File: config.mk
export PLATFORM = asap7
export DESIGN_NAME = food_timer_bank
export DESIGN_NICKNAME = d
export VERILOG_FILES = /design/src/rtl/food_timer_pkg.sv /design/src/rtl/food_timer_chan.sv /design/src/rtl/food_timer_bank.sv
export SDC_FILE = /design/constraint.sdc
export NUM_CORES = 1
export LEC_CHECK = 0
export ABC_CLOCK_PERIOD_IN_PS = 470
export BUFFER_PORTS_ARGS = -buffer_cell BUFx2_ASAP7_75t_R
export CAP_MARGIN = 20
export CORE_ASPECT_RATIO = 1.2
export CORE_UTILIZATION = 50
export CORNER = WC
export DETAILED_ROUTE_END_ITERATION = 7
export PLACE_DENSITY = 0.74
export SYNTH_ARGS = -nofsm -noshare
export SYNTH_HDL_FRONTEND = slang
export SYNTH_SLANG_ARGS = --single-unit
File: constraint.sdc
# times in ps, capacitances in fF
create_clock -name clk -period 470 [get_ports clk]
set_clock_uncertainty 5 [all_clocks]
set_input_delay 47 -clock clk [delete_from_list [all_inputs] [get_ports clk]]
set_output_delay 47 -clock clk [all_outputs]
set_load 1 [all_outputs]
File: src/rtl/food_timer_pkg.sv
// Shared types and helpers for the multi-channel food timer bank.
package food_timer_pkg;

  // Per-channel life cycle: idle, counting down, finished and awaiting ack.
  typedef enum logic [1:0] {
    ST_IDLE = 2'd0,
    ST_RUN  = 2'd1,
    ST_DONE = 2'd2
  } chan_state_e;

  // Duration used when a start request carries a length of zero.
  localparam int DEFAULT_TICKS_C = 2;

  // Channel-select width; a single-channel bank still needs one select bit.
  function automatic int ch_width(input int n);
    return (n > 1) ? $clog2(n) : 1;
  endfunction

endpackage

File: src/rtl/food_timer_chan.sv
// One timer channel: state register, countdown and finish/done flags.
// The start request arriving here has already been validated by the bank.
module food_timer_chan
  import food_timer_pkg::*;
#(
  parameter int CNT_W = 8
) (
  input  logic             clk,
  input  logic             rst_food,
  input  logic             tick_en_i,
  input  logic             start_i,
  input  logic [CNT_W-1:0] len_i,
  input  logic             pause_i,
  input  logic             cancel_i,
  input  logic             ack_i,
  output logic             busy_o,
  output logic             done_o,
  output logic             finish_o,
  output logic [CNT_W-1:0] remaining_o
);

  chan_state_e      state_q, state_d;
  logic [CNT_W-1:0] rem_q, rem_d;
  logic             busy_q, busy_d;
  logic             done_q, done_d;
  logic             finish_q, finish_d;

  // Next-state: cancel > start > tick decrement > ack.
  always_comb begin
    // NOTE: every output of this block gets a default first, so no path can leave one unassigned and infer a latch.
    state_d  = state_q;
    rem_d    = rem_q;
    finish_d = 1'b0;
    if (cancel_i) begin
      state_d = ST_IDLE;
      rem_d   = '0;
    end else if (start_i) begin
      state_d = ST_RUN;
      rem_d   = len_i;
    end else begin
      unique case (state_q)
        ST_RUN: begin
          if (tick_en_i && !pause_i) begin
            if (rem_q > CNT_W'(1)) begin
              rem_d = rem_q - CNT_W'(1);
            end else begin
              // Last tick: never decrement below zero, report completion.
              rem_d    = '0;
              state_d  = ST_DONE;
              finish_d = 1'b1;
            end
          end
        end
        ST_DONE: begin
          if (ack_i) state_d = ST_IDLE;
        end
        default: ;
      endcase
    end
    busy_d = (state_d == ST_RUN);
    done_d = (state_d == ST_DONE);
  end

  // State, count and registered status flags.
  always_ff @(posedge clk) begin
    // NOTE: sequential state uses non-blocking assignments so every flop samples pre-edge values.
    if (rst_food) begin
      state_q  <= ST_IDLE;
      rem_q    <= '0;
      busy_q   <= 1'b0;
      done_q   <= 1'b0;
      finish_q <= 1'b0;
    end else begin
      state_q  <= state_d;
      rem_q    <= rem_d;
      busy_q   <= busy_d;
      done_q   <= done_d;
      finish_q <= finish_d;
    end
  end

  assign busy_o      = busy_q;
  assign done_o      = done_q;
  assign finish_o    = finish_q;
  assign remaining_o = rem_q;

endmodule

File: src/rtl/food_timer_bank.sv
// Bank of independent countdown timers: start decode and validation,
// start_err register and remaining-count readback mux.
module food_timer_bank
  import food_timer_pkg::*;
#(
  parameter int CHANNELS      = 4,
  parameter int CNT_W         = 8,
  parameter int DEFAULT_TICKS = DEFAULT_TICKS_C,
  parameter int CH_W          = ch_width(CHANNELS)
) (
  input  logic                clk,
  input  logic                rst_food,
  input  logic                tick_en,
  input  logic                start,
  input  logic [CH_W-1:0]     start_ch,
  input  logic [CNT_W-1:0]    start_len,
  input  logic [CHANNELS-1:0] pause,
  input  logic [CHANNELS-1:0] cancel,
  input  logic [CHANNELS-1:0] ack,
  input  logic [CH_W-1:0]     rd_ch,
  output logic [CHANNELS-1:0] busy,
  output logic [CHANNELS-1:0] done,
  output logic [CHANNELS-1:0] finish,
  output logic                start_err,
  output logic [CNT_W-1:0]    rd_remaining
);

  logic                ch_valid;
  logic                cancel_hit;
  logic [CNT_W-1:0]    load_len;
  logic [CHANNELS-1:0] start_vec;
  logic                start_err_q, start_err_d;
  logic [CNT_W-1:0]    rem_arr [CHANNELS];

  assign ch_valid   = (int'(start_ch) < CHANNELS);
  assign cancel_hit = ch_valid && cancel[start_ch];
  assign load_len   = (start_len == '0) ? CNT_W'(DEFAULT_TICKS) : start_len;

  // A start into a running or non-existent channel is rejected; a same-edge
  // cancel silently wins over the start.
  assign start_err_d = start && !cancel_hit && (!ch_valid || busy[start_ch]);

  for (genvar i = 0; i < CHANNELS; i++) begin : g_chan
    // Channels in IDLE or DONE accept the load; cancel priority lives inside the channel.
    assign start_vec[i] = start && ch_valid && (start_ch == CH_W'(i)) && !busy[i];

    food_timer_chan #(
      .CNT_W (CNT_W)
    ) u_chan (
      .clk         (clk),
      .rst_food    (rst_food),
      .tick_en_i   (tick_en),
      .start_i     (start_vec[i]),
      .len_i       (load_len),
      .pause_i     (pause[i]),
      .cancel_i    (cancel[i]),
      .ack_i       (ack[i]),
      .busy_o      (busy[i]),
      .done_o      (done[i]),
      .finish_o    (finish[i]),
      .remaining_o (rem_arr[i])
    );
  end

  // One-cycle rejection pulse.
  always_ff @(posedge clk) begin
    if (rst_food) start_err_q <= 1'b0;
    else          start_err_q <= start_err_d;
  end

  assign start_err = start_err_q;

  // Readback of the selected channel's count; out-of-range selects read zero.
  always_comb begin
    rd_remaining = '0;
    if (int'(rd_ch) < CHANNELS) rd_remaining = rem_arr[rd_ch];
  end

endmodule

==> summary.txt, run 1 <==
Clock tree
  • Clock transition at path regs: 89 ps
  • CTS tree: built
  • H-tree depth: 2
  • Root buf cell: BUFx2
  • PostCTS Resize Cnt: 0
  • Clk sink count: 53
  • Clock Path Buffers: 2
  • Hold_buf cts: 13
  • CTS Buf Count: 5
  • Worst-skew pair later-pin latency: 97 ps
  • Postcts setup bufs: 0

Global route
  • Largest net degree at the start of global routing: 33
  • GR Overflow Total: 0
  • Gr usage total: 9.695%
  • Vias in the first global route: 3624
  • First-pass GRT wire length: 1.767 mm

Synth
  • Mapped cell area: 49.02 sq um
  • Synth top area share: 31.53%
  • Sequential area share after synthesis: 31.53%
  • Synthesized Nets: 441
  • Ys async rst share: 0%
  • Synth Register Bits: 53
  • Top-count cell post-synth: INVx1
  • Post-synth top area cell: DFFHQNx1
  • Yosys cell types: 32
  • Yosys warning count: 1
  • Synth cell count leaders: 62 x INVx1, 53 x DFFHQNx1, 30 x OA21x2
  • Syn_area_per_cell: 0.1187 sq um
  • Dominant cells by area after synthesis: DFFHQNx1 32%, OA21x2 6.2%, INVx1 5.5%, AO21x1 5.0%, AND2x2 4.8%
  • Top FF cell, synth: DFFHQNx1
  • Synth Instances: 413

Timing
  • Worst Tran Pin Value: 219.3 ps
  • Final period utilization: 93.41%
  • # setup viols final: 0
  • Final Critical Period: 439.0 ps
  • Max-slew violation count: 0
  • Slew headroom: 31.48%
  • Max Fclk: 2278 MHz
  • TNS Setup: 0 ps
  • RSZ-0062 raised after global routing: no
  • Final hold viol count: 0
  • Final worst slack: 30.98 ps

Floorplan
  • Die area: 141.8 sq um
  • Starting Density: 51.93%
  • Die H: 12.85 um
  • I/O pin cnt: 49
  • Rows: 39
  • Die width: 11.04 um
  • Core region area: 94.39 sq um

Setup path
  • Required time worst endpoint: 418 ps
  • Crit-path most repeated cell: BUFx2
  • CP arrival: 387 ps
  • Slowest-stage cell, CP: DFFHQNx1
  • Crit-path max FO: 5
  • Bufs and invs on worst path: 2
  • Critical path, cell by cell: BUFx2 > NAND2x1 > OA211x2 > AO21x1 > BUFx2
  • Slowest stage delay, CP: 100 ps
  • Top Family by Delay on Critical Path: flip-flops
  • Crit end category: primary output
  • Setup CP Type: register to primary output
  • Critical Path Start Type: register

Cells and area
  • Area Growth Syn to Fin: 14.07%
  • Final net count: 496
  • Antenna diode count: 0
  • Share of layout cells above drive strength 1: 39.02%
  • Finished Cell Area: 55.91 sq um

Routing
  • WL M4: 86 um
  • M3 WL: 602 um
  • Post-route ant nets: 0
  • DR vias: 3982
  • Initial DRC count: 116
  • 1st-pass router iterations: 4
  • Avg Vias per Cell: 7.280
  • M2 WL: 395 um
  • Top routing layer in use: M5
  • DR WL/cell: 2.073 um
  • DRC Markers: 0
  • WL final: 1.134 mm

Placed design
  • Port Buffer Count: 48
  • Post-DP HPWL: 823.6 um
  • Placed instance area: 53.30 sq um
  • Placement Setup Slack: 76.40 ps
  • Routability Congestion: 0.5798

Power and ir drop
  • Worst IR Drop VDD: 0.001551 V
  • Leak Pwr: 756.4 nW
  • Power Density: 3801 nW/um^2

Worst hold path
  • Hold Crit Class: primary input to register

Flow run
  • Max-cap viol count: 0

Run status
  • Status: finished clean
==> kinds of logic (layout without fill, tap and decap cells) <==
kind of cell | after synthesis | count (layout) | synth area share [%]
and+or+nand+nor | 145 | 145 | 28.38
buffers and inverters | 90 | 146 | 9.905
DFF | 53 | 53 | 31.53
xor gates and xnor gates | 12 | 12 | 3.926
AOI/OAI and AO/OA | 113 | 113 | 26.26
==> power breakdown <==
part           leakage [nW]  internal [mW]  switching, mW
sequential              134          0.107        0.00172
combinational           604         0.0175         0.0186
clock                  18.3         0.0284         0.0388
==> metrics by stage <==
stage,utilization [%],power [mW],instances,hold slack (ps)
floorplan,-,0.1381,413,52.10
global placement,56.47,0.1469,520,95.20
detailed placement,56.47,0.1472,520,95.41
CTS,58.77,0.2118,541,0.3477
global route,59.24,0.2180,547,1.238
finish,59.24,0.2125,547,6.302
==> worst register-to-register path: cells and delay by family, from the launching register on <==
kind / cells / stage delay, ps
compound gates: 2 / 76
flops: 1 / 121
simple gates: 3 / 188
==> layer usage <==
layer	GRT usage [%]	vias to the layer above
M1	-	1545
M2	20.40	2150
M3	21.44	241
M4	2.176	46
M5	2.749	0
M6	0	0
M7	0	-
==> layout by cell type (no fill, tap or decap), drive strengths merged, types with 10 or more instances in the layout <==
cell    synthesis  final
BUF            26     80
INV            64     65
DFFHQN         53     53
OA21           30     30
AND2           29     29
AO21           28     28
AND3           24     24
NOR2           22     22
NAND2          19     19
AND4           15     15
OA211          13     13
AO22           13     13
AOI21          12     12
XNOR2          12     12
OR4            11     11
OR3            10     10
==> cell type report <==
type	instances	area [sq um]
Clock buffer	6	0.8019
Clock inverter	2	0.4228
Fill cell	514	38.48
Inverter	64	2.858
Multi-Input combinational cell	270	28.71
Sequential cell	53	15.45
Tap cell	78	2.274
Timing Repair Buffer	74	5.395
==> registers in the layout (all words and copies together), names as in the netlist <==
register / flops
g_chan.u_chan.busy_o: 4
g_chan.u_chan.done_o: 4
g_chan.u_chan.finish_o: 4
g_chan.u_chan.remaining_o: 32
g_chan.u_chan.state_q: 8
start_err: 1
==> worst paths after layout <==
kind | endpoint | start | slack [ps] | cells past startpoint
max | rd_remaining[3] | g_chan[2].u_chan.remaining_o[3]$_SDFFE_PP0P_ | 31 | 5
min | g_chan[3].u_chan.finish_o$_SDFF_PP0_ | pause[3] | 6 | 4
min reg2reg | g_chan[2].u_chan.busy_o$_SDFF_PP0_ | g_chan[2].u_chan.state_q[0]$_SDFF_PP0_ | 105 | 2
max reg2reg | g_chan[2].u_chan.state_q[1]$_SDFF_PP0_ | g_chan[2].u_chan.remaining_o[1]$_SDFFE_PP0P_ | 62 | 5
Note: power is estimated with default switching activity, not from simulation.
==> inputs of run 2 (changes only) <==
- ABC_AREA: unset -> 1
- CORE_UTILIZATION: 50 -> 55
- PLACE_DENSITY: 0.74 -> 0.79
==> summary.txt, run 2 <==
Run status
  • Status: finished clean (unchanged)

Cells and area
  • Post-Layout Cell Count: 606 (was 547)
  • Commonest non-fill, non-tap cell in the layout: NAND2x1 (was BUFx2)
  • Most frequent cells in the layout: 79 x NAND2x1, 76 x INVx1, 53 x DFFHQNx1, 52 x BUFx2, 45 x NOR2x1 (was 79 x BUFx2, 62 x INVx1, 53 x DFFHQNx1, 30 x OA21x2, 28 x AO21x1)
  • Area Growth Syn to Fin: 10.19% (was 14.07%)
  • Share of layout cells above drive strength 1: 22.43% (was 39.02%)
  • Finished Core Util: 62.37% (was 59.24%)
  • Antenna diode count: 0 (unchanged)
  • Max reg flops: 32 (unchanged)
  • Final net count: 553 (was 496)
  • Finished Cell Area: 61.47 sq um (was 55.91 sq um)

Global route
  • GR peak layer: M3 (unchanged)
  • GR Overflow Total: 0 (unchanged)
  • Gr usage total: 9.732% (was 9.695%)
  • Largest net degree at the start of global routing: 18 (was 33)
  • Vias in the first global route: 3859 (was 3624)
  • First-pass GRT wire length: 1.797 mm (was 1.767 mm)
  • Grt M3 use: 22.63% (was 21.44%)
  • GR Layer Usage M2: 19.38% (was 20.40%)
  • GR Util M4: 2.172% (was 2.176%)

Setup path
  • Slowest stage delay, CP: 126 ps (was 100 ps)
  • R2R cell count: 7 (was 5)
  • CP arrival: 352 ps (was 387 ps)
  • Top Family by Delay on Critical Path: flip-flops (unchanged)
  • Worst reg2reg path endpoint: g_chan[0].u_chan.remaining_o[2]$_SDFFE_PP0P_ (was g_chan[2].u_chan.state_q[1]$_SDFF_PP0_)
  • Setup CP Type: register to primary output (unchanged)
  • Bufs and invs on worst path: 1 (was 2)
  • Required time worst endpoint: 418 ps (about the same)
  • Crit-path max FO: 6 (was 5)
  • Critical Path Start Type: register (unchanged)
  • Slowest-stage cell, CP: DFFHQNx1 (unchanged)
  • Critical path, cell by cell: AO21x1 > AO21x1 > NAND2x1 > BUFx2 (was BUFx2 > NAND2x1 > OA211x2 > AO21x1 > BUFx2)
  • RR Startpoint: g_chan[0].u_chan.remaining_o[3]$_SDFFE_PP0P_ (was g_chan[2].u_chan.remaining_o[1]$_SDFFE_PP0P_)
  • Crit-path most repeated cell: AO21x1 (was BUFx2)
  • Crit end category: primary output (unchanged)
  • R2r setup slk: 93 ps (was 62 ps)

Worst hold path
  • Hold Path Depth: 3 (was 4)
  • Min-Delay Startpoint: start_len[5] (was pause[3])
  • Hold Crit Class: primary input to register (unchanged)
  • Worst Hold Path EP: g_chan[1].u_chan.remaining_o[5]$_SDFFE_PP0P_ (was g_chan[3].u_chan.finish_o$_SDFF_PP0_)

Routing
  • Avg Vias per Cell: 6.647 (was 7.280)
  • Initial DRC count: 37 (was 116)
  • DRC Markers: 0 (unchanged)
  • Post-route ant nets: 0 (unchanged)
  • 1st-pass router iterations: 4 (unchanged)
  • WL final: 1.125 mm (was 1.134 mm)
  • DR vias: 4028 (was 3982)
  • DR WL/cell: 1.856 um (was 2.073 um)

Timing
  • Final Critical Period: 403.8 ps (was 439.0 ps)
  • Final hold viol count: 0 (unchanged)
  • Final period utilization: 85.91% (was 93.41%)
  • Worst Hold Slack: 3.842 ps (was 6.302 ps)
  • Worst Tran Pin Value: 156.8 ps (was 219.3 ps)
  • Max-slew violation count: 0 (unchanged)
  • Max Fclk: 2477 MHz (was 2278 MHz)
  • Final worst slack: 66.22 ps (was 30.98 ps)
  • RSZ-0062 raised after global routing: no (unchanged)
  • # setup viols final: 0 (unchanged)
  • TNS Setup: 0 ps (unchanged)
  • Slew headroom: 51.01% (was 31.48%)

Synth
  • Post-synth top area cell: DFFHQNx1 (unchanged)
  • Yosys warning count: 1 (unchanged)
  • Synth Instances: 490 (was 413)
  • Ys async rst share: 0% (unchanged)
  • Dominant cells by area after synthesis: DFFHQNx1 28%, NAND2x1 12%, AOI21x1 8.8%, NOR2x1 7.1%, AO21x1 6.0% (was DFFHQNx1 32%, OA21x2 6.2%, INVx1 5.5%, AO21x1 5.0%, AND2x2 4.8%)
  • Synth Register Bits: 53 (unchanged)
  • Top-count cell post-synth: NAND2x1 (was INVx1)
  • Top FF cell, synth: DFFHQNx1 (unchanged)
  • Sequential area share after synthesis: 27.71% (was 31.53%)
  • Yosys cell types: 27 (was 32)
  • Synth top area share: 27.71% (was 31.53%)
  • Mapped cell area: 55.78 sq um (was 49.02 sq um)
  • Synthesized Nets: 518 (was 441)
  • Syn_area_per_cell: 0.1138 sq um (was 0.1187 sq um)
  • Synth cell count leaders: 79 x NAND2x1, 76 x INVx1, 53 x DFFHQNx1 (was 62 x INVx1, 53 x DFFHQNx1, 30 x OA21x2)

Flow run
  • Max-cap viol count: 0 (unchanged)

Floorplan
  • I/O pin cnt: 49 (unchanged)
  • Die area: 145.9 sq um (was 141.8 sq um)
  • Die H: 13.03 um (was 12.85 um)
  • Core region area: 98.56 sq um (was 94.39 sq um)
  • Starting Density: 56.60% (was 51.93%)
  • Die width: 11.19 um (was 11.04 um)
  • Rows: 40 (was 39)

Clock tree
  • H-tree depth: 2 (unchanged)
  • Clock Path Buffers: 2 (unchanged)
  • Clock transition at path regs: 47 ps (was 89 ps)
  • CTS Buf Count: 5 (unchanged)
  • PostCTS Resize Cnt: 0 (unchanged)
  • Root buf cell: BUFx4 (was BUFx2)
  • Postcts setup bufs: 0 (unchanged)
  • Worst-skew pair later-pin latency: 87 ps (was 97 ps)
  • Clk sink count: 53 (unchanged)
  • CTS tree: built (unchanged)

Power and ir drop
  • Gate power share: 19.2% (was 17.3%)
  • Switch share: 27.50% (was 27.80%)
  • Worst IR Drop VDD: 0.002188 V (was 0.001551 V)
  • Seq pwr share: 46.4% (was 51.1%)
  • Pwr Total: 233.7 uW (was 212.5 uW)
  • Internal Power: 168.7 uW (was 152.7 uW)
  • Leak Pwr: 734.4 nW (was 756.4 nW)
  • Power Density: 3802 nW/um^2 (was 3801 nW/um^2)
  • Clk pwr share: 34.4% (was 31.6%)
  • Switching pwr: 64.26 uW (was 59.08 uW)

Placed design
  • Placed instance area: 59.82 sq um (was 53.30 sq um)
  • Port Buffer Count: 48 (unchanged)
  • Post-Place Cells: 594 (was 520)
  • Placement Setup Slack: 85.71 ps (was 76.40 ps)
  • Post-DP HPWL: 899.9 um (was 823.6 um)
  • Routability Congestion: 0.5536 (was 0.5798)
## run 2: changes by cell type in the layout (fill, tap and decap cells not counted), sizes merged, moves of 16 or more
cell	delta
AOI22	+17
INV	+17
OAI21	+28
AOI21	+30
NOR2	+28
NAND2	+63
OA21	-23
AND3	-16
BUF	-20
## run 2: timing repair
item | 4_1_cts | 5_1_grt
endpoints found under the setup margin | 0 | 0
hold buffers | 3 | 1
hold endpoints to repair | 4 | 1
## run 2: power by group through the flow
| stage | registers [mW] | clock network, mW | logic (mW) |
|---|---|---|---|
| 6_report | 0.108 | 0.0803 | 0.0449 |
| 4_1_cts | 0.108 | 0.0809 | 0.0448 |
| 3_5_place_dp | 0.113 | 0 | 0.0443 |
| 5_1_grt | 0.109 | 0.0838 | 0.0470 |
| 3_3_place_gp | 0.113 | 0 | 0.0438 |
| 2_1_floorplan | 0.112 | 0 | 0.0350 |
## run 2: kinds of logic after synthesis
group / after synthesis / synth area share [%]
buf+inv: 106 / 9.854
flops: 53 / 27.71
compound gates: 135 / 27.26
simple gates: 186 / 32.31
xor+xnor: 10 / 2.875
## run 2: how the worst max path moves through the flow
stage,from,end,slack (ps),cells past startpoint
after floorplan,g_chan[1].u_chan.remaining_o[1]$_SDFFE_PP0P_,g_chan[1].u_chan.remaining_o[2]$_SDFFE_PP0P_,124,7
after CTS,g_chan[3].u_chan.remaining_o[1]$_SDFFE_PP0P_,rd_remaining[1],67,4
after detailed placement,start_ch[0],g_chan[1].u_chan.remaining_o[0]$_SDFFE_PP0P_,86,7
final,g_chan[3].u_chan.remaining_o[1]$_SDFFE_PP0P_,rd_remaining[1],66,4
after global routing,g_chan[3].u_chan.remaining_o[0]$_SDFFE_PP0P_,rd_remaining[0],56,4
after global placement,rd_ch[0],rd_remaining[1],88,6
## run 2: layout make-up
class / count / area, sq um
fill: 542 / 37.09
multi-input combinational: 331 / 34.83
sequential: 53 / 15.45
timing repair buffer: 52 / 3.791
inverter: 82 / 3.703
tap: 80 / 2.333
clock buffer: 8 / 1.356
## run 2: worst reg2reg max path: stages, from the launching register on
cell and delay (ps):
DFFHQNx1 107, NAND2x1 40, NOR2x1 27, NAND2x1 40, INVx1 37, NOR2x2 48
OAI21x1 35, AOI21x1 21
## run 2: routing by layer
metal  wire length (um)  share of wire, %  vias to the layer above
M7                    0                 0                        -
M6                    0                 0                        0
M5                   36               3.2                        0
M4                   94               8.4                       40
M3                  629                56                      205
M2                  364                32                     2163
M1                    -                 -                     1620
==> inputs of run 3 (changes only) <==
--- a/config.mk
+++ b/config.mk
@@ -8,3 +8,2 @@
 export ABC_AREA = 1
-export ABC_CLOCK_PERIOD_IN_PS = 470
 export BUFFER_PORTS_ARGS = -buffer_cell BUFx2_ASAP7_75t_R
--- a/constraint.sdc
+++ b/constraint.sdc
@@ -5,2 +5,2 @@
 set_output_delay 47 -clock clk [all_outputs]
-set_load 1 [all_outputs]
+set_load 5 [all_outputs]
==> summary.txt, run 3 (synthesis gave the netlist of run 2 again) <==
Run status
  • Status: finished clean (unchanged)

Setup path
  • Required time worst endpoint: 418 ps (about the same)
  • Slowest-stage cell, CP: DFFHQNx1 (unchanged)
  • Critical path, cell by cell: AO21x1 > AO21x1 > NAND2x1 > BUFx2 (unchanged)
  • Slowest stage delay, CP: 125 ps (was 126 ps)
  • Crit-path max FO: 6 (unchanged)
  • Crit-path most repeated cell: AO21x1 (unchanged)
  • Crit end category: primary output (unchanged)
  • Setup CP Type: register to primary output (unchanged)
  • R2R cell count: 7 (unchanged)
  • Critical Path Start Type: register (unchanged)
  • CP arrival: 364 ps (was 352 ps)

Timing
  • Slew headroom: 52.55% (was 51.01%)
  • Final Critical Period: 415.8 ps (was 403.8 ps)
  • Final hold viol count: 0 (unchanged)
  • RSZ-0062 raised after global routing: no (unchanged)
  • Max-slew violation count: 0 (unchanged)
  • Max Fclk: 2405 MHz (was 2477 MHz)
  • Worst Tran Pin Value: 151.8 ps (was 156.8 ps)
  • # setup viols final: 0 (unchanged)
  • Final period utilization: 88.46% (was 85.91%)
  • TNS Setup: 0 ps (unchanged)

Cells and area
  • Commonest non-fill, non-tap cell in the layout: NAND2x1 (unchanged)
  • Antenna diode count: 0 (unchanged)
  • Max reg flops: 32 (unchanged)
  • Share of layout cells above drive strength 1: 22.29% (was 22.43%)
  • Final net count: 552 (was 553)
  • Area Growth Syn to Fin: 9.409% (was 10.19%)
  • Most frequent cells in the layout: 79 x NAND2x1, 76 x INVx1, 53 x DFFHQNx1, 52 x BUFx2, 45 x NOR2x1 (unchanged)
  • Fill count: 553 (was 542)

Routing
  • DR vias: 3977 (was 4028)
  • WL final: 1.099 mm (was 1.125 mm)
  • Post-route ant nets: 0 (unchanged)
  • DRC Markers: 0 (unchanged)
  • 1st-pass router iterations: 4 (unchanged)
  • Avg Vias per Cell: 6.574 (was 6.647)
  • DR WL/cell: 1.817 um (was 1.856 um)
  • Initial DRC count: 43 (was 37)

Placed design
  • Post-DP HPWL: 893.4 um (was 899.9 um)
  • Routability Congestion: 0.5524 (was 0.5536)
  • Port Buffer Count: 48 (unchanged)

Clock tree
  • Postcts setup bufs: 0 (unchanged)
  • PostCTS Resize Cnt: 0 (unchanged)
  • Clk sink count: 53 (unchanged)
  • Worst-skew pair later-pin latency: 87 ps (about the same)
  • Root buf cell: BUFx4 (unchanged)
  • Clock Path Buffers: 2 (unchanged)
  • CTS Buf Count: 5 (unchanged)
  • Clock transition at path regs: 45 ps (was 47 ps)
  • H-tree depth: 2 (unchanged)
  • CTS tree: built (unchanged)

Power and ir drop
  • Power Density: 3599 nW/um^2 (was 3802 nW/um^2)
  • Worst IR Drop VDD: 0.001693 V (was 0.002188 V)
  • Leak Pwr: 724.5 nW (was 734.4 nW)
  • Pwr Total: 219.7 uW (was 233.7 uW)

Floorplan
  • Die H: 13.03 um (unchanged)
  • Die area: 145.9 sq um (unchanged)
  • Starting Density: 56.60% (unchanged)
  • I/O pin cnt: 49 (unchanged)
  • Rows: 40 (unchanged)
  • Core region area: 98.56 sq um (unchanged)
  • Die width: 11.19 um (unchanged)

Global route
  • Vias in the first global route: 3873 (was 3859)
  • GR Overflow Total: 0 (unchanged)
  • First-pass GRT wire length: 1.797 mm (unchanged)
  • Gr usage total: 9.694% (was 9.732%)
  • Largest net degree at the start of global routing: 18 (unchanged)

Flow run
  • Max-cap viol count: 0 (unchanged)

Worst hold path
  • Hold Path Depth: 3 (unchanged)
  • Hold Crit Class: primary input to register (unchanged)
## run 3: changes by cell type in the layout (fill, tap and decap cells not counted), sizes merged
cell  before  now
BUF       60   59
## run 3: final timing paths
path	end	slack, ps	from
max	rd_remaining[0]	54	g_chan[3].u_chan.remaining_o[0]$_SDFFE_PP0P_
min	g_chan[2].u_chan.remaining_o[7]$_SDFFE_PP0P_	2	start_len[7]
max reg2reg	g_chan[0].u_chan.remaining_o[2]$_SDFFE_PP0P_	84	g_chan[0].u_chan.remaining_o[3]$_SDFFE_PP0P_
min reg2reg	g_chan[1].u_chan.remaining_o[7]$_SDFFE_PP0P_	103	g_chan[1].u_chan.remaining_o[7]$_SDFFE_PP0P_
## run 3: routing by layer
layer  up-vias  wire length [um]  global-route usage [%]
M3         176               609                   22.58
M6           0                 0                       0
M1        1618                 -                       -
M4          45                71                   1.810
M7           -                 0                       0
M2        2138               384                   19.54
M5           0                34                   2.603
## run 3: report_power, final
| group | switching, mW | total (mW) | internal [mW] |
|---|---|---|---|
| clock network | 0.0335 | 0.0642 | 0.0307 |
| registers | 0.00209 | 0.109 | 0.106 |
| logic | 0.0297 | 0.0469 | 0.0166 |
| total | 0.0653 | 0.220 | 0.154 |
## run 3: cell type report
cell class | instances | area, sq um | area share (%)
multi-input combinational | 331 | 34.83 | 57.07
sequential | 53 | 15.45 | 25.32
timing repair buffer | 51 | 3.718 | 6.092
inverter | 82 | 3.703 | 6.068
tap | 80 | 2.333 | 3.822
clock buffer | 8 | 0.9914 | 1.624
## run 3: critical path, delay by kind of cell, from the launching register on
kind,cells,cell delay [ps]
compound gates,2,87
simple gates,1,20
flops,1,125
buf+inv,1,43
## run 3: through the flow
stage               cell area (sq um)  hold WS, ps  cells  worst slack, ps  utilization [%]
detailed placement              59.82        91.00    594            84.24            60.70
finish                          61.03        1.537    605            54.23            61.92
floorplan                       55.78        52.25    490            123.8                -
global placement                59.82        90.84    594            86.56            60.70
CTS                             61.03       0.2440    605            54.53            61.92
global route                    61.03       0.7305    605            44.56            61.92
## run 3: what timing repair did
item | 4_1_cts | 5_1_grt
hold buffers | 3 | 0
setup endpoints to repair | 0 | 0
endpoints found under the hold margin | 4 | 0
